**src/rtl/divisor_pkg.sv**
```systemverilog
// Shared types and helpers for the sequential restoring divider.
// Holds the FSM state encoding, counter sizing and two's-complement negation.
package divisor_pkg;

    typedef enum logic [1:0] {
        IDLE = 2'd0,
        CALC = 2'd1,
        FIX  = 2'd2
    } state_e;

    localparam int unsigned MAX_WIDTH = 32;

    // Step counter width for a given operand width; it counts WIDTH-1 down to 0.
    function automatic int unsigned cnt_width(input int unsigned w);
        return int'($clog2(w));
    endfunction

    // Callers truncate the result back to their own operand width.
    function automatic logic [MAX_WIDTH-1:0] twos_neg(input logic [MAX_WIDTH-1:0] v);
        return (~v) + {{(MAX_WIDTH-1){1'b0}}, 1'b1};
    endfunction

endpackage

```
**src/rtl/divisor_passo.sv**
```systemverilog
// One combinational restoring-division step: shift in the next dividend bit,
// then trial-subtract the divisor from the partial remainder.
module divisor_passo #(
    parameter int unsigned WIDTH = 8
) (
    input  logic [WIDTH-1:0] rem_i,
    input  logic             dvd_msb_i,
    input  logic [WIDTH-1:0] dvs_i,
    output logic [WIDTH-1:0] rem_o,
    output logic             q_bit_o
);

    // The shifted remainder needs WIDTH+1 bits so the compare cannot overflow;
    // the stored remainder is always below the divisor and fits in WIDTH bits.
    logic [WIDTH:0] trial;

    assign trial   = {rem_i, dvd_msb_i};
    assign q_bit_o = (trial >= {1'b0, dvs_i});
    assign rem_o   = q_bit_o ? WIDTH'(trial - {1'b0, dvs_i}) : trial[WIDTH-1:0];

endmodule

```
**src/rtl/divisor_seq_nbits.sv**
```systemverilog
// Sequential restoring divider, one quotient bit per cycle, signed or unsigned
// per operation, with start/busy/done handshake and div-by-zero/overflow flags.
module divisor_seq_nbits
    import divisor_pkg::*;
#(
    parameter int unsigned WIDTH = 8
) (
    input  logic             clk,
    input  logic             rst_n,
    input  logic             start,
    input  logic             signed_mode,
    input  logic [WIDTH-1:0] A,
    input  logic [WIDTH-1:0] B,
    output logic             busy,
    output logic             done,
    output logic [WIDTH-1:0] Q,
    output logic [WIDTH-1:0] R,
    output logic             div_zero,
    output logic             overflow
);

    localparam int unsigned     CNT_W   = cnt_width(WIDTH);
    localparam logic [WIDTH-1:0] MIN_VAL = {1'b1, {(WIDTH-1){1'b0}}};

    state_e           state_q, state_d;
    logic [CNT_W-1:0] cnt_q, cnt_d;
    logic [WIDTH-1:0] rem_q, rem_d;
    logic [WIDTH-1:0] dvd_q, dvd_d;       // |A| shifting out, quotient shifting in
    logic [WIDTH-1:0] dvs_q, dvs_d;
    logic             a_neg_q, a_neg_d;   // already masked by signed_mode
    logic             b_neg_q, b_neg_d;
    logic             dz_q, dz_d;
    logic             ovf_q, ovf_d;
    logic [WIDTH-1:0] q_q, q_d;
    logic [WIDTH-1:0] r_q, r_d;
    logic             dz_out_q, dz_out_d;
    logic             ovf_out_q, ovf_out_d;
    logic             done_q, done_d;

    logic [WIDTH-1:0] step_rem;
    logic             step_q;
    logic             a_neg_in, b_neg_in;

    assign a_neg_in = signed_mode & A[WIDTH-1];
    assign b_neg_in = signed_mode & B[WIDTH-1];

    divisor_passo #(.WIDTH(WIDTH)) u_passo (
        .rem_i     (rem_q),
        .dvd_msb_i (dvd_q[WIDTH-1]),
        .dvs_i     (dvs_q),
        .rem_o     (step_rem),
        .q_bit_o   (step_q)
    );

    // NOTE: every signal written here gets a default first so no latch is inferred.
    always_comb begin
        state_d   = state_q;
        cnt_d     = cnt_q;
        rem_d     = rem_q;
        dvd_d     = dvd_q;
        dvs_d     = dvs_q;
        a_neg_d   = a_neg_q;
        b_neg_d   = b_neg_q;
        dz_d      = dz_q;
        ovf_d     = ovf_q;
        q_d       = q_q;
        r_d       = r_q;
        dz_out_d  = dz_out_q;
        ovf_out_d = ovf_out_q;
        done_d    = 1'b0;

        case (state_q)
            IDLE: begin
                if (start) begin
                    a_neg_d = a_neg_in;
                    b_neg_d = b_neg_in;
                    dvd_d   = a_neg_in ? WIDTH'(twos_neg(MAX_WIDTH'(A))) : A;
                    dvs_d   = b_neg_in ? WIDTH'(twos_neg(MAX_WIDTH'(B))) : B;
                    rem_d   = '0;
                    cnt_d   = CNT_W'(WIDTH - 1);
                    dz_d    = (B == '0);
                    ovf_d   = signed_mode && (A == MIN_VAL) && (B == '1);
                    state_d = (B == '0) ? FIX : CALC;
                end
            end
            CALC: begin
                rem_d = step_rem;
                dvd_d = {dvd_q[WIDTH-2:0], step_q};
                if (cnt_q == '0) begin
                    state_d = FIX;
                end else begin
                    cnt_d = cnt_q - CNT_W'(1);
                end
            end
            FIX: begin
                state_d   = IDLE;
                done_d    = 1'b1;
                dz_out_d  = dz_q;
                ovf_out_d = ovf_q;
                if (dz_q) begin
                    q_d = '1;
                    r_d = '0;
                end else begin
                    q_d = (a_neg_q ^ b_neg_q) ? WIDTH'(twos_neg(MAX_WIDTH'(dvd_q))) : dvd_q;
                    r_d = a_neg_q ? WIDTH'(twos_neg(MAX_WIDTH'(rem_q))) : rem_q;
                end
            end
            default: state_d = IDLE;
        endcase
    end

    // NOTE: sequential state uses non-blocking assignments only; all registers,
    // datapath included, are cleared so an aborted operation leaves no residue.
    always_ff @(posedge clk or negedge rst_n) begin
        if (!rst_n) begin
            state_q   <= IDLE;
            cnt_q     <= '0;
            rem_q     <= '0;
            dvd_q     <= '0;
            dvs_q     <= '0;
            a_neg_q   <= 1'b0;
            b_neg_q   <= 1'b0;
            dz_q      <= 1'b0;
            ovf_q     <= 1'b0;
            q_q       <= '0;
            r_q       <= '0;
            dz_out_q  <= 1'b0;
            ovf_out_q <= 1'b0;
            done_q    <= 1'b0;
        end else begin
            state_q   <= state_d;
            cnt_q     <= cnt_d;
            rem_q     <= rem_d;
            dvd_q     <= dvd_d;
            dvs_q     <= dvs_d;
            a_neg_q   <= a_neg_d;
            b_neg_q   <= b_neg_d;
            dz_q      <= dz_d;
            ovf_q     <= ovf_d;
            q_q       <= q_d;
            r_q       <= r_d;
            dz_out_q  <= dz_out_d;
            ovf_out_q <= ovf_out_d;
            done_q    <= done_d;
        end
    end

    assign busy     = (state_q != IDLE);
    assign done     = done_q;
    assign Q        = q_q;
    assign R        = r_q;
    assign div_zero = dz_out_q;
    assign overflow = ovf_out_q;

endmodule

```
**config.mk**
```make
export PLATFORM = ihp-sg13g2
export DESIGN_NAME = divisor_seq_nbits
export DESIGN_NICKNAME = d
export VERILOG_FILES = /design/src/rtl/divisor_pkg.sv /design/src/rtl/divisor_passo.sv /design/src/rtl/divisor_seq_nbits.sv
export SDC_FILE = /design/constraint.sdc
export NUM_CORES = 1
export LEC_CHECK = 0
export BUFFER_PORTS_ARGS = -buffer_cell sg13g2_buf_2
export CAP_MARGIN = 20
export CORE_MARGIN = 18
export CORE_UTILIZATION = 45
export DETAILED_ROUTE_END_ITERATION = 10
export PLACE_DENSITY = 0.65
export SLEW_MARGIN = 40
export SYNTH_ARGS = -nofsm -noshare
export SYNTH_HDL_FRONTEND = slang
export SYNTH_SLANG_ARGS = --single-unit
```
**constraint.sdc**
```tcl
create_clock -name clk -period 1.9 [get_ports clk]
set_input_delay 0.095 -clock clk [delete_from_list [all_inputs] [get_ports clk]]
set_output_delay 0.095 -clock clk [all_outputs]
set_load 0.005 [all_outputs]
```
**ihp-sg13g2_excerpts/config.mk**
```make
# From ihp-sg13g2/config.mk (excerpt)
# A value set with ?= is a default, which the design's own settings replace.
export DONT_USE_CELLS += \
sg13g2_lgcp_1 \
sg13g2_sighold \
sg13g2_slgcp_1 \
sg13g2_dfrbp_2
export IO_PLACER_V ?= Metal2
export IO_PLACER_H ?= Metal3
export MIN_ROUTING_LAYER    ?= Metal2
export MAX_ROUTING_LAYER    ?= Metal5
```
**ihp-sg13g2_excerpts/tech.lef**
```lef
# From ihp-sg13g2/lef/sg13g2_tech.lef (excerpt)
LAYER Metal2
  TYPE ROUTING ;
  DIRECTION VERTICAL ;
  PITCH 0.48 ;
  WIDTH 0.20 ;
END Metal2
LAYER Metal3
  TYPE ROUTING ;
  DIRECTION HORIZONTAL ;
  PITCH 0.42 ;
  WIDTH 0.20 ;
END Metal3
LAYER Metal4
  TYPE ROUTING ;
  DIRECTION VERTICAL ;
  PITCH 0.48 ;
  WIDTH 0.20 ;
END Metal4
LAYER Metal5
  TYPE ROUTING ;
  DIRECTION HORIZONTAL ;
  PITCH 0.42 ;
  WIDTH 0.20 ;
END Metal5
# From ihp-sg13g2/lef/sg13g2_stdcell.lef (excerpt)
SITE CoreSite
  CLASS CORE ;
  SIZE 0.48 BY 3.78 ;
END CoreSite
```
**ihp-sg13g2_excerpts/setRC.tcl**
```tcl
# From ihp-sg13g2/setRC.tcl (excerpt)
# Resistance in kohm and capacitance in pF, per um of wire. Final timing uses extracted values instead.
set_layer_rc -layer Metal2 -resistance 2.53519E-03 -capacitance 1.69121E-04
set_layer_rc -layer Metal3 -resistance 1.54329E-03 -capacitance 1.82832E-04
set_layer_rc -layer Metal4 -resistance 6.31424E-04 -capacitance 1.66454E-04
set_layer_rc -layer Metal5 -resistance 6.84051E-04 -capacitance 8.57431E-05
set_wire_rc -signal -resistance 2.07259E-03 -capacitance 1.73072E-04
set_wire_rc -clock -resistance 2.48603E-03 -capacitance 1.44812E-04
```
**ihp-sg13g2_excerpts/cells.lib**
```liberty
/* Parts of the Liberty data used for synthesis and timing (excerpt, values as in the source).
   Cells: for some kinds of gate, the type with the most total area after synthesis of run 1. It
   also covers part of the worst setup path after synthesis of run 1. Delay tables are given for
   some arcs of that path. Where several tables fit an arc's edges, the slowest sets its delay;
   tables that set no delay on this path are left out. Further tables are examples, with their first
   few index points only. Everything else is left out. */
/* ihp-sg13g2/lib/sg13g2_stdcell_typ_1p20V_25C.lib */
library (sg13g2_stdcell_typ_1p20V_25C) {
  delay_model : table_lookup;
  capacitive_load_unit (1,pf);
  leakage_power_unit : "1pW";
  time_unit : "1ns";
  voltage_unit : "1V";
  nom_temperature : 25;
  nom_voltage : 1.2;
  operating_conditions (sg13g2_stdcell_typ_1p20V_25C) {
    process : 1;
    temperature : 25;
    voltage : 1.2;
  }
  lu_table_template (TIMING_DELAY_7x7ds1) {
    variable_1 : input_net_transition;
    variable_2 : total_output_net_capacitance;
  }
  power_lut_template (passive_POWER_7x1ds1) {
    variable_1 : input_transition_time;
  }
  cell (sg13g2_a221oi_1) {
    area : 14.5152;
    pin (Y) {
      direction : "output";
      function : "!((A1*A2)+(B1*B2)+C1)";
      timing () {
        related_pin : "C1";
        timing_sense : negative_unate;
        timing_type : combinational;
        when : "(!A1 * !A2 * B1 * !B2)";
        cell_rise (TIMING_DELAY_7x7ds1) {
          index_1 ("0.0186, 0.0966, 0.174, 0.3294, 0.6408, 1.263, 2.5074");
          index_2 ("0.001, 0.0234, 0.039, 0.0648, 0.108, 0.18, 0.3");
          values ( \
            "0.0608354, 0.227885, 0.341697, 0.529318, 0.843513, 1.36626, 2.23792", \
            "0.0892334, 0.26018, 0.37449, 0.563122, 0.87719, 1.40026, 2.27207", \
            "0.109292, 0.292247, 0.406441, 0.594483, 0.909389, 1.43285, 2.30499", \
            "0.137198, 0.353747, 0.473468, 0.66322, 0.977477, 1.50082, 2.3732", \
            "0.175883, 0.451569, 0.591102, 0.796462, 1.11776, 1.64131, 2.51338", \
            "0.228116, 0.588272, 0.763505, 1.01112, 1.37087, 1.91693, 2.78838", \
            "0.29925, 0.771963, 1.00366, 1.3207, 1.76815, 2.39893, 3.33436" \
          );
        }
      }
    }
    pin (A1) {
      direction : "input";
      capacitance : 0.00296655;
      rise_capacitance : 0.00294125;
      fall_capacitance : 0.00299185;
    }
    pin (A2) {
      direction : "input";
      capacitance : 0.00300247;
      rise_capacitance : 0.00305076;
      fall_capacitance : 0.00295419;
    }
    pin (B1) {
      direction : "input";
      capacitance : 0.00292453;
      rise_capacitance : 0.00291621;
      fall_capacitance : 0.00293285;
    }
    pin (B2) {
      direction : "input";
      capacitance : 0.00302059;
      rise_capacitance : 0.00308525;
      fall_capacitance : 0.00295594;
    }
    pin (C1) {
      direction : "input";
      capacitance : 0.0028559;
      rise_capacitance : 0.00293337;
      fall_capacitance : 0.00277843;
    }
  }
  cell (sg13g2_dfrbpq_1) {
    area : 48.9888;
    cell_leakage_power : 510.516;
    pin (Q) {
      direction : "output";
      function : "IQ";
    }
    pin (CLK) {
      direction : "input";
      capacitance : 0.00276968;
      rise_capacitance : 0.00296935;
      fall_capacitance : 0.00253673;
      internal_power () {
        rise_power (passive_POWER_7x1ds1) {
          index_1 ("0.0186, 0.0966");
          values ( \
            "0.0110468, 0.0106605" \
          );
        }
      }
    }
    pin (D) {
      direction : "input";
      capacitance : 0.00141962;
      rise_capacitance : 0.00140953;
      fall_capacitance : 0.00142972;
    }
    pin (RESET_B) {
      direction : "input";
      capacitance : 0.00508666;
      rise_capacitance : 0.00509659;
      fall_capacitance : 0.00507838;
    }
    ff (IQ,IQN) {
      clear : "RESET_B'";
      clocked_on : "CLK";
      next_state : "D";
    }
  }
  cell (sg13g2_nand2_1) {
    area : 7.2576;
    cell_leakage_power : 81.2456;
    pin (Y) {
      direction : "output";
      function : "!(A*B)";
    }
    pin (A) {
      direction : "input";
      capacitance : 0.00288593;
      rise_capacitance : 0.00292764;
      fall_capacitance : 0.00284422;
    }
    pin (B) {
      direction : "input";
      capacitance : 0.00297812;
      rise_capacitance : 0.00309603;
      fall_capacitance : 0.0028602;
    }
  }
  cell (sg13g2_nor4_2) {
    area : 21.7728;
    pin (Y) {
      direction : "output";
      function : "!(A+B+C+D)";
      timing () {
        related_pin : "B";
        timing_sense : negative_unate;
        timing_type : combinational;
        cell_rise (TIMING_DELAY_7x7ds1) {
          index_1 ("0.0186, 0.0966, 0.174, 0.3294, 0.6408, 1.263, 2.5074");
          index_2 ("0.001, 0.0468, 0.078, 0.1296, 0.216, 0.36, 0.6");
          values ( \
            "0.106402, 0.381209, 0.565723, 0.870422, 1.38039, 2.23012, 3.64633", \
            "0.131772, 0.407908, 0.592791, 0.898184, 1.40872, 2.25888, 3.6756", \
            "0.148284, 0.429142, 0.614416, 0.91995, 1.43094, 2.28123, 3.69725", \
            "0.171035, 0.469407, 0.655678, 0.961455, 1.47611, 2.32276, 3.73989", \
            "0.198486, 0.541047, 0.735455, 1.04524, 1.55715, 2.40812, 3.82583", \
            "0.229612, 0.652975, 0.869757, 1.19948, 1.724, 2.5772, 3.99471", \
            "0.283305, 0.82364, 1.08197, 1.45514, 2.02385, 2.90841, 4.33699" \
          );
        }
      }
    }
    pin (A) {
      direction : "input";
      capacitance : 0.00575888;
      rise_capacitance : 0.00569235;
      fall_capacitance : 0.0058254;
    }
    pin (B) {
      direction : "input";
      capacitance : 0.00571716;
      rise_capacitance : 0.00569981;
      fall_capacitance : 0.0057345;
    }
    pin (C) {
      direction : "input";
      capacitance : 0.00567206;
      rise_capacitance : 0.00570015;
      fall_capacitance : 0.00564397;
    }
    pin (D) {
      direction : "input";
      capacitance : 0.00553397;
      rise_capacitance : 0.00571868;
      fall_capacitance : 0.00534926;
    }
  }
  cell (sg13g2_o21ai_1) {
    area : 9.072;
    cell_leakage_power : 126.64;
    pin (Y) {
      direction : "output";
      function : "!((A1+A2)*B1)";
    }
    pin (A1) {
      direction : "input";
      capacitance : 0.00337155;
      rise_capacitance : 0.00346418;
      fall_capacitance : 0.00327892;
    }
    pin (A2) {
      direction : "input";
      capacitance : 0.0033406;
      rise_capacitance : 0.00352754;
      fall_capacitance : 0.00315366;
    }
    pin (B1) {
      direction : "input";
      capacitance : 0.00320963;
      rise_capacitance : 0.00329962;
      fall_capacitance : 0.00311964;
    }
  }
  cell (sg13g2_xnor2_1) {
    area : 14.5152;
    cell_leakage_power : 194.767;
    pin (Y) {
      direction : "output";
      function : "!(A^B)";
    }
    pin (A) {
      direction : "input";
      capacitance : 0.00562179;
      rise_capacitance : 0.00565498;
      fall_capacitance : 0.0055886;
    }
    pin (B) {
      direction : "input";
      capacitance : 0.00508831;
      rise_capacitance : 0.00510961;
      fall_capacitance : 0.00506701;
    }
  }
}
```
**Word level (Yosys, flattened, before mapping)**

Cells that the tools add are included.
W data, S select, Z words.

- Register bits: 52
- Input bits: 20
- Output and inout port bits: 20
- Logic and storage cells: 65

- Add/sub/neg operators: 6
- Order comparisons: 1
- Equality and inequality tests: 7
- Multiplexer cells: 19
- Bitwise operators: 7
- Reductions and logical operators: 11

Operators with widths:

| cell | count |
|---|---|
| $mux W8 | 9 |
| $add A8 B1 Y8 const B | 4 |
| $not A8 Y8 | 4 |
| $pmux W8 S2 | 2 |
| $eq A8 B8 Y1 const B | 2 |
| $ge A9 B8 Y1 | 1 |
| $logic_not A8 Y1 | 1 |
| $sub A8 B8 Y8 | 1 |
| $mux W2 | 3 |
| $mux W3 | 2 |
| $ne A2 B2 Y1 const B | 3 |
| $pmux W3 S2 | 1 |
| $reduce_and A2 Y1 | 3 |
| $pmux W2 S2 | 1 |
| $reduce_bool A2 Y1 | 2 |
| $logic_not A3 Y1 | 1 |
| $reduce_and A3 Y1 | 1 |
| $sub A3 B1 Y3 const B | 1 |
| $and A1 B1 Y1 | 2 |
| $eq A2 B1 Y1 const B | 1 |
| $eq A2 B2 Y1 const B | 1 |
| $logic_and A1 B1 Y1 | 2 |
| $logic_not A2 Y1 | 1 |
| $mux W1 | 1 |
| $xor A1 B1 Y1 | 1 |

**Logic depth before layout (Yosys ltp)**

Gate-level depths: netlist of run 1.

- Depth after elaboration: 5
- Mapped depth: 10
- Gate-level depth less buffers: 8

**By module**

Synthesis of run 1 repeated with hierarchy kept, for this count alone.

- Cell total of the unflattened synthesis: 347
- Area, all modules: 5,502.2 sq um

By module, submodules not included:

| module | instances | cells an instance | area an instance (sq um) | sequential area each (sq um) |
|---|---|---|---|---|
| divisor_seq_nbits | 1 | 270 | 4,712.9 | 2,547.4 |
| divisor_passo | 1 | 77 | 789.2 | 0.0 |

**Worst setup path before layout of run 1**

OpenSTA, ideal clock, no wires.

- Path type: reg-to-reg
- From: register dvd_q[7]
- To: register rem_q[5]
- Setup time: 0.119 ns
- Arrival time: 1.219 ns
- Required time: 1.781 ns
- Path slack: 0.561 ns
- Cell stages (with the launch flop): 10
- Path buffers: 1
- Period minus slack after synthesis: 1.339 ns
- Cell sequence: dfrbpq_1 -> nand2b_2 -> a221oi_1 -> nor4_2 -> o21ai_1 -> a221oi_1 -> buf_4 -> nor2_2 -> or4_1 -> nand3_1

- Longest elaborated chain between the ends: 3
- Elaborated cells on any way between the ends: 4
- Those cells by class: 1 x add/sub; 1 x order compare; 2 x mux

RTL lines:

| item | line | source |
|---|---|---|
| from (decl) | divisor_seq_nbits.sv:28 | `logic [WIDTH-1:0] dvd_q, dvd_d;` |
| from (signal assigned) | divisor_seq_nbits.sv:134 | `dvd_q <= dvd_d;` |
| $sub A8 B8 Y8 or $ge A9 B8 Y1 (tied branches) | divisor_passo.sv:19, divisor_passo.sv:18 |  |
| $mux W8 * | divisor_passo.sv:19 | `assign rem_o = q_bit_o ? WIDTH'(trial - {1'b0, dvs_i}) : trial[WIDTH-1:0];` |
| $pmux W8 S2 * | divisor_seq_nbits.sv:72 | `case (state_q)` |
| to (signal assigned) | divisor_seq_nbits.sv:133 | `rem_q <= rem_d;` |
| to (decl) | divisor_seq_nbits.sv:27 | `logic [WIDTH-1:0] rem_q, rem_d;` |

Mark *: on every way between the ends. The rest lies on a longest branch, timed or not.
A chain may end at the register's enable or synchronous reset.

**Worst setup path in the final report of run 1**

Ends and elaborated chain as after synthesis.

**The excerpt's cells in the synthesized netlist of run 1**

Cells by type:

| library cell | count | total area (sq um) |
|---|---|---|
| dfrbpq_1 | 52 | 2,547.4 |
| o21ai_1 | 46 | 417.3 |
| xnor2_1 | 27 | 391.9 |
| nand2_1 | 43 | 312.1 |
| a221oi_1 | 6 | 87.1 |
| nor4_2 | 1 | 21.8 |
| other types (27) | 184 | 1,746.4 |
| total | 359 | 5,523.9 |

**Slew, load and delay along the worst setup path after synthesis of run 1**

OpenSTA, ideal clock, no wires.

- Path type: reg-to-reg
- Launch clock arrival: 0.0000 ns

Arc by arc:

| library cell | pins | edges | slew at the input (ns) | fanout | load (pF) | cell delay (ns) | arrival at the output (ns) |
|---|---|---|---|---|---|---|---|
| dfrbpq_1 | CLK->Q | rise->rise | 0.0000 | 4 | 0.0168 | 0.1932 | 0.1932 |
| nand2b_2 | A_N->Y | rise->rise | 0.0778 | 5 | 0.0178 | 0.1230 | 0.3162 |
| a221oi_1 | B2->Y | rise->fall | 0.0549 | 2 | 0.0082 | 0.0954 | 0.4116 |
| nor4_2 | B->Y | fall->rise | 0.0938 | 3 | 0.0094 | 0.1816 | 0.5932 |
| o21ai_1 | A1->Y | rise->fall | 0.1435 | 2 | 0.0056 | 0.1061 | 0.6993 |
| a221oi_1 | C1->Y | fall->rise | 0.0656 | 1 | 0.0039 | 0.0996 | 0.7988 |
| buf_4 | A->X | rise->rise | 0.1182 | 7 | 0.0255 | 0.1413 | 0.9402 |
| nor2_2 | A->Y | rise->fall | 0.0462 | 4 | 0.0120 | 0.0486 | 0.9888 |
| or4_1 | C->X | fall->fall | 0.0724 | 1 | 0.0029 | 0.1913 | 1.1802 |
| nand3_1 | B->Y | fall->rise | 0.0419 | 1 | 0.0014 | 0.0390 | 1.2192 |

- Arrival time: 1.2192 ns
- Required time: 1.7806 ns
- Path slack: 0.5614 ns

==> out/qor.yml, run 1 <==
run_status:
  outcome: "complete, no violations"
logic_synthesis:
  syn_nets: 379
  synth-seq-cells: 52
  synth_cell_types: 33
  synth_area_leaders: "dfrbpq_1 46%, o21ai_1 7.6%, xnor2_1 7.1%"
  yosys.area.top_type: "dfrbpq_1"
  synth.avg_cell_area_um2: 15.4
  synthTopCellsByCount: "52 x dfrbpq_1, 46 x o21ai_1, 43 x nand2_1"
  yosysSeqAreaShare_pct: 46.1
  synth_flop_cell: "dfrbpq_1"
  yosysWarningCount: 1
  yosysTopAreaCellShare_pct: 46.1
  synth.most_common_cell: "dfrbpq_1"
  netlist_area_um2: 5520
  synthCells: 359
grt:
  grt_pass1_wl_um: 15500
  grtUsageTotal_pct: 6.25
  overflow: 0
  antenna_found_initial: 0
  grt_max_degree: 9
  grt_pass1_vias: 2657
job:
  cap_viol_max_count: 0
clock_network:
  cts_buffers: 9
  cts_sinks: 52
  htree_levels: 3
  clk_pin_slew_worst_paths_ps: 50
  clockBufferDepth: 2
  post-cts-setup-buffers: 0
  holdBufCountCts: 0
  tritoncts: "done"
  cts_resized: 0
  insertion_delay_ps: 240
  cts-root-buf: "buf_4"
power:
  p_sw_share_pct: 32.4
  power_density_nw_per_um2: 774
  peakVddDrop_v: 0.00760
  cellLeakagePower_nw: 401
  p_int_w: 0.00317
  switching_power_w: 0.00152
  combPwrFrac_pct: 39.9
  power_frac_clock_pct: 8.8
  sequentialPowerShare_pct: 51.3
  power_w: 0.00470
sta:
  slew_headroom_pct: 84.2
  hold_viol_final: 0
  worstMarginPinSlew_ps: 395
  tns_ps: 0
  fin_crit_ps: 1560
  slew_violations: 0
  skew_ps: 6.76
  grt_setup_unrepaired: "no"
  drv_fanout: 0
  max_freq_mhz: 641
  final-setup-viol-count: 0
  period_share_pct: 82.2
  setup_ws_ps: 339
  hold_slack_ps: 47.8
route:
  vias: 2574
  drt_iter0_drc: 163
  wl_per_cell_um: 22.5
  antenna_left: 0
  vias_per_cell: 6.10
  drc_errors: 0
  drt_wl_total_um: 9500
  drt-pass1-iter-count: 4
place:
  gp_congestion: 0.503
  pre_cts_slack_ps: 365
  portBuffers: 39
  place_hpwl_um: 7550
floorplanning:
  die-height_um: 147
  num_rows: 29
  tap_cells: 0
  fp.dieW_um: 147
  dieArea_um2: 21600
  coreArea_um2: 12100
  start_util_pct: 45.7
  pin_count: 40
worst_setup_path:
  required_ps: 2020
  reg2reg_slack_ps: 340
  crit_slowest_cell: "dfrbpq_1"
  slowest_delay_ps: 240
  end_kind: "flip-flop"
  cp_common_cell: "a221oi_1"
  crit_arrival_ps: 1690
  worstSetupPathType: "reg2reg"
  start_kind: "flip-flop"
  cp_max_fo: 7
  worstPathCellList: "nand2b_2 > a221oi_1 > nor4_2 > o21ai_1 > a221oi_1 > buf_1 > nor2_2 > or4_1 > nand3_1"
cells_and_area:
  drive_gt1_share_pct: 13.3
  layout.nets: 440
  fillers: 723
  antenna_cells: 0
  area_growth_pct: 9.85
worst_hold_path:
  hold_class: "in2async"
## power by group through the flow
stage | Sequential (W) | Combinational (W) | Clock, W
floorplan | 0.00233 | 0.00149 | 0
global placement | 0.00241 | 0.00186 | 0
detailed placement | 0.00243 | 0.00187 | 0
CTS | 0.00241 | 0.00188 | 0.000425
global route | 0.00246 | 0.00211 | 0.000461
finish | 0.00241 | 0.00188 | 0.000413
## layer usage
metal	vias up	wire length, um	track usage (%)
Metal5	-	0	0
Metal4	0	164	0
Metal3	29	4390	10.5
Metal2	1154	4940	15.0
Metal1	1391	-	-
## worst max-delay path, delay by kind of cell, from the launching register on
| family | cells | cell delay [ps] |
|---|---|---|
| buf+inv | 1 | 190 |
| simple gates | 5 | 690 |
| compound gates | 3 | 330 |
| flops | 1 | 240 |
## registers in the layout (all words and copies together) (netlist names)
signal	cells
Q	8
R	8
a_neg_q	1
b_neg_q	1
cnt_q	3
div_zero	1
done	1
dvd_q	8
dvs_q	8
dz_q	1
overflow	1
ovf_q	1
rem_q	8
state_q	2
## layout by cell type (no fill, tap or decap), types with 9 or more instances in the layout
cell type,n
xnor2_1,27
dfrbpq_1,52
a22oi_1,24
nand2_1,43
buf_2,42
nor2b_1,14
o21ai_1,46
buf_1,25
a21oi_1,14
buf_4,9
xor2_1,10
nor2_1,18
inv_1,36
## final timing paths
kind | to | cells after the start | from
hold / removal | dvs_q[1]$_DFFE_PN0P_ | 1 | rst_n
hold reg to reg | R[7]$_DFFE_PN0P_ | 2 | R[7]$_DFFE_PN0P_
setup reg to reg | rem_q[5]$_DFFE_PN0P_ | 9 | dvd_q[7]$_DFFE_PN0P_
max in group asynchronous | dvd_q[0]$_DFFE_PN0P_ | 4 | rst_n
setup / recovery | rem_q[5]$_DFFE_PN0P_ | 9 | dvd_q[7]$_DFFE_PN0P_
min in group clk | dvs_q[7]$_DFFE_PN0P_ | 3 | B[7]
## cells by family (layout without fill, tap and decap cells)
logic type	after synthesis	after routing	synth area share (%)
compound gates	94	94	17.1
xor+xnor	37	37	9.72
buf+inv	50	113	6.44
flops	52	52	46.1
mux	5	5	1.64
simple gates	121	121	19.0
## final cells by class
| type | count | area, um2 | share of cell area (%) |
|---|---|---|---|
| clock buffer | 9 | 131 | 2.15 |
| clock inverter | 4 | 21.8 | 0.359 |
| inverter | 33 | 185 | 3.05 |
| multi-input combinational | 257 | 2620 | 43.2 |
| sequential | 52 | 2550 | 42.0 |
| timing repair buffer | 67 | 562 | 9.27 |
## per-stage QoR
stage | cell area, um2 | util (%) | instances
2_1_floorplan | 5520 | - | 359
3_3_place_gp | 5920 | 48.9 | 409
3_5_place_dp | 5920 | 48.9 | 409
4_1_cts | 6070 | 50.1 | 422
5_1_grt | 6070 | 50.1 | 422
6_report | 6070 | 50.1 | 422
Power figures use the tool's default switching activity.
==> run 2: changes to the inputs <==
Settings changed: ABC_AREA set to 1, PLACE_DENSITY 0.65 to 0.66.
Clock period 1.9 ns to 1.55 ns, I/O delays scaled along.
==> run 2 against run 1 <==
  * Clock power rose by 23%
  * Critical path depth rose by 7
  * Sequential power increased by 20%
  * Highest routed layer unchanged
  * Power rose by 16%
  * Count of clock-buffer cells in the layout did not move
  * Clock skew is 4.3 ps lower
  * Maximum frequency grew 6.1%
  * Hold slack worse by 3.1 ps
  * Global-route usage increased by 0.075 points
  * Die area decreased by 4.7%
==> out/qor.yml, run 2 <==
clock_network:
  htree_levels: 3
  tritoncts: "done"
  clockBufferDepth: 2
  cts-root-buf: "buf_4"
  cts_buffers: 9
  insertion_delay_ps: 230
  holdBufCountCts: 0
  cts_sinks: 52
  clk_pin_slew_worst_paths_ps: 50
worst_setup_path:
  worstReg2RegEnd: "rem_q[6]$_DFFE_PN0P_"
  reg2reg_depth: 16
  end_kind: "flip-flop"
  reg2reg_slack_ps: 80
  start_kind: "flip-flop"
  worstReg2RegStart: "dvd_q[7]$_DFFE_PN0P_"
  worstSetupPathType: "reg2reg"
  crit_arrival_ps: 1580
  cp_max_fo: 8
  required_ps: 1660
power:
  combPwrFrac_pct: 37.6
  p_sw_share_pct: 31.3
  sequentialPowerShare_pct: 53.1
  power_w: 0.00543
  power_density_nw_per_um2: 925
  peakVddDrop_v: 0.0110
  p_int_w: 0.00373
  cellLeakagePower_nw: 369
  power_frac_clock_pct: 9.3
  switching_power_w: 0.00170
place:
  place_hpwl_um: 7280
  portBuffers: 39
  post_dp_cell_area_um2: 5650
  gp_congestion: 0.485
route:
  drt_wl_total_um: 9020
  vias_per_cell: 5.67
  antenna_left: 0
  drt_iter0_drc: 146
  metal2Wirelength_um: 4650
  drc_errors: 0
  wl_per_cell_um: 21.2
  vias: 2417
  drt-pass1-iter-count: 4
  top_layer_used: "Metal4"
  wl_metal3_um: 4080
  dr_wl_metal4_um: 290
run_status:
  outcome: "complete, no violations"
floorplanning:
  coreArea_um2: 11300
  tap_cells: 0
  fp.dieW_um: 143
  die-height_um: 143
  dieArea_um2: 20500
  num_rows: 28
  pin_count: 40
  start_util_pct: 45.8
logic_synthesis:
  synth.most_common_cell: "inv_1"
  syn_nets: 372
  synth_cell_types: 27
  synthCells: 352
  synth.avg_cell_area_um2: 14.7
  yosysWarningCount: 1
  synth-seq-cells: 52
  yosysTopAreaCellShare_pct: 49.1
  netlist_area_um2: 5190
  yosysSeqAreaShare_pct: 49.1
  yosys.area.top_type: "dfrbpq_1"
  synth_area_leaders: "dfrbpq_1 49%, o21ai_1 8.7%, nand2_1 6.6%"
  synth_flop_cell: "dfrbpq_1"
  synthTopCellsByCount: "53 x inv_1, 52 x dfrbpq_1, 50 x o21ai_1"
grt:
  grtUsageTotal_pct: 6.33
  antenna_found_initial: 0
  grt_max_degree: 9
  grt_pass1_vias: 2536
  overflow: 0
  grt_pass1_wl_um: 14700
cells_and_area:
  layout_common_cells: "57 x inv_1, 50 x o21ai_1, 47 x dfrbpq_1, 47 x nand2_1, 39 x buf_2"
  seq_area_um2: 2560
  fin_util_pct: 51.8
  area_growth_pct: 13.3
  final_common_cell: "inv_1"
  final_cell_area_um2: 5870
  fillers: 656
  drive_gt1_share_pct: 16.2
  layout.nets: 444
  antenna_cells: 0
  multiInputGateArea_um2: 2260
worst_hold_path:
  hold_class: "in2reg"
  min-delay-start: "B[7]"
  worstHoldPathCells: 3
  min_to: "dvs_q[7]$_DFFE_PN0P_"
job:
  cap_viol_max_count: 0
sta:
  slew_violations: 0
  slew_headroom_pct: 89.7
  skew_ps: 2.48
  hold_viol_final: 0
  max_freq_mhz: 680
  worstMarginPinSlew_ps: 259
  period_share_pct: 94.9
  final-setup-viol-count: 0
  hold_slack_ps: 44.7
  fin_crit_ps: 1470
  drv_fanout: 0
## run 2: final cells by class
class	instances	share of cell area, %
sequential	52	43.5
clock inverter	4	0.371
inverter	55	5.41
multi-input combinational	237	38.5
timing repair buffer	69	10.0
clock buffer	9	2.22
## run 2: logic make-up (layout without fill, tap and decap cells)
| family | Yosys count | after routing | synth area share [%] |
|---|---|---|---|
| xor gates and xnor gates | 29 | 29 | 8.12 |
| and+or+nand+nor | 123 | 123 | 19.7 |
| DFF | 52 | 52 | 49.1 |
| buffers and inverters | 63 | 137 | 7.31 |
| muxes | 1 | 1 | 0.350 |
| AOI/OAI and AO/OA | 84 | 84 | 15.4 |
## run 2: metal layers
| metal | vias up | track usage [%] |
|---|---|---|
| Metal1 | 1327 | - |
| Metal2 | 1041 | 15.5 |
| Metal3 | 49 | 10.3 |
| Metal4 | 0 | 0.114 |
| Metal5 | - | 0 |
## run 2: worst max path at each step
stage | slack, ps | depth (start not counted) | from | endpoint
floorplan | 260 | 15 | rem_q[0]$_DFFE_PN0P_ | rem_q[3]$_DFFE_PN0P_
global placement | 130 | 15 | rem_q[0]$_DFFE_PN0P_ | rem_q[2]$_DFFE_PN0P_
detailed placement | 30 | 15 | rem_q[0]$_DFFE_PN0P_ | rem_q[2]$_DFFE_PN0P_
CTS | 10 | 15 | rem_q[0]$_DFFE_PN0P_ | rem_q[2]$_DFFE_PN0P_
global route | -10 | 16 | rem_q[0]$_DFFE_PN0P_ | rem_q[7]$_DFFE_PN0P_
finish | 80 | 16 | dvd_q[7]$_DFFE_PN0P_ | rem_q[6]$_DFFE_PN0P_
## run 2: worst max-delay path, stage by stage, from the launching register on
cell	delay, ps
dfrbpq_2	200
inv_4	40
nand2_2	60
a21oi_2	110
nand2_2	70
nand3_1	70
nand2_2	70
nand2_2	40
nand2_2	60
nand2_2	40
nand3_1	110
nand3_1	110
nand2_2	90
nor2_2	80
buf_8	100
nand2_1	50
nand3_1	40
## run 2: power groups by stage
stage / Clock, W / Combinational, W / Sequential [W]
final: 0.000508 / 0.00204 / 0.00288
after floorplan: 0 / 0.00139 / 0.00287
after detailed placement: 0 / 0.00197 / 0.00291
after global placement: 0 / 0.00191 / 0.00290
after global routing: 0.000578 / 0.00232 / 0.00294
after CTS: 0.000528 / 0.00198 / 0.00289
## run 2: timing repair
action | 4_1_cts | 5_1_grt
resized for setup | 0 | 5
endpoints found under the setup margin | 0 | 10
setup buffers | 0 | 6
## run 2: metrics by stage
step	setup WS (ps)	std cells	setup TNS [ps]
global route	-9.66	426	-16.3
global placement	133	407	0
detailed placement	33.7	407	0
floorplan	255	352	0
finish	78.8	426	0
CTS	15.0	420	0
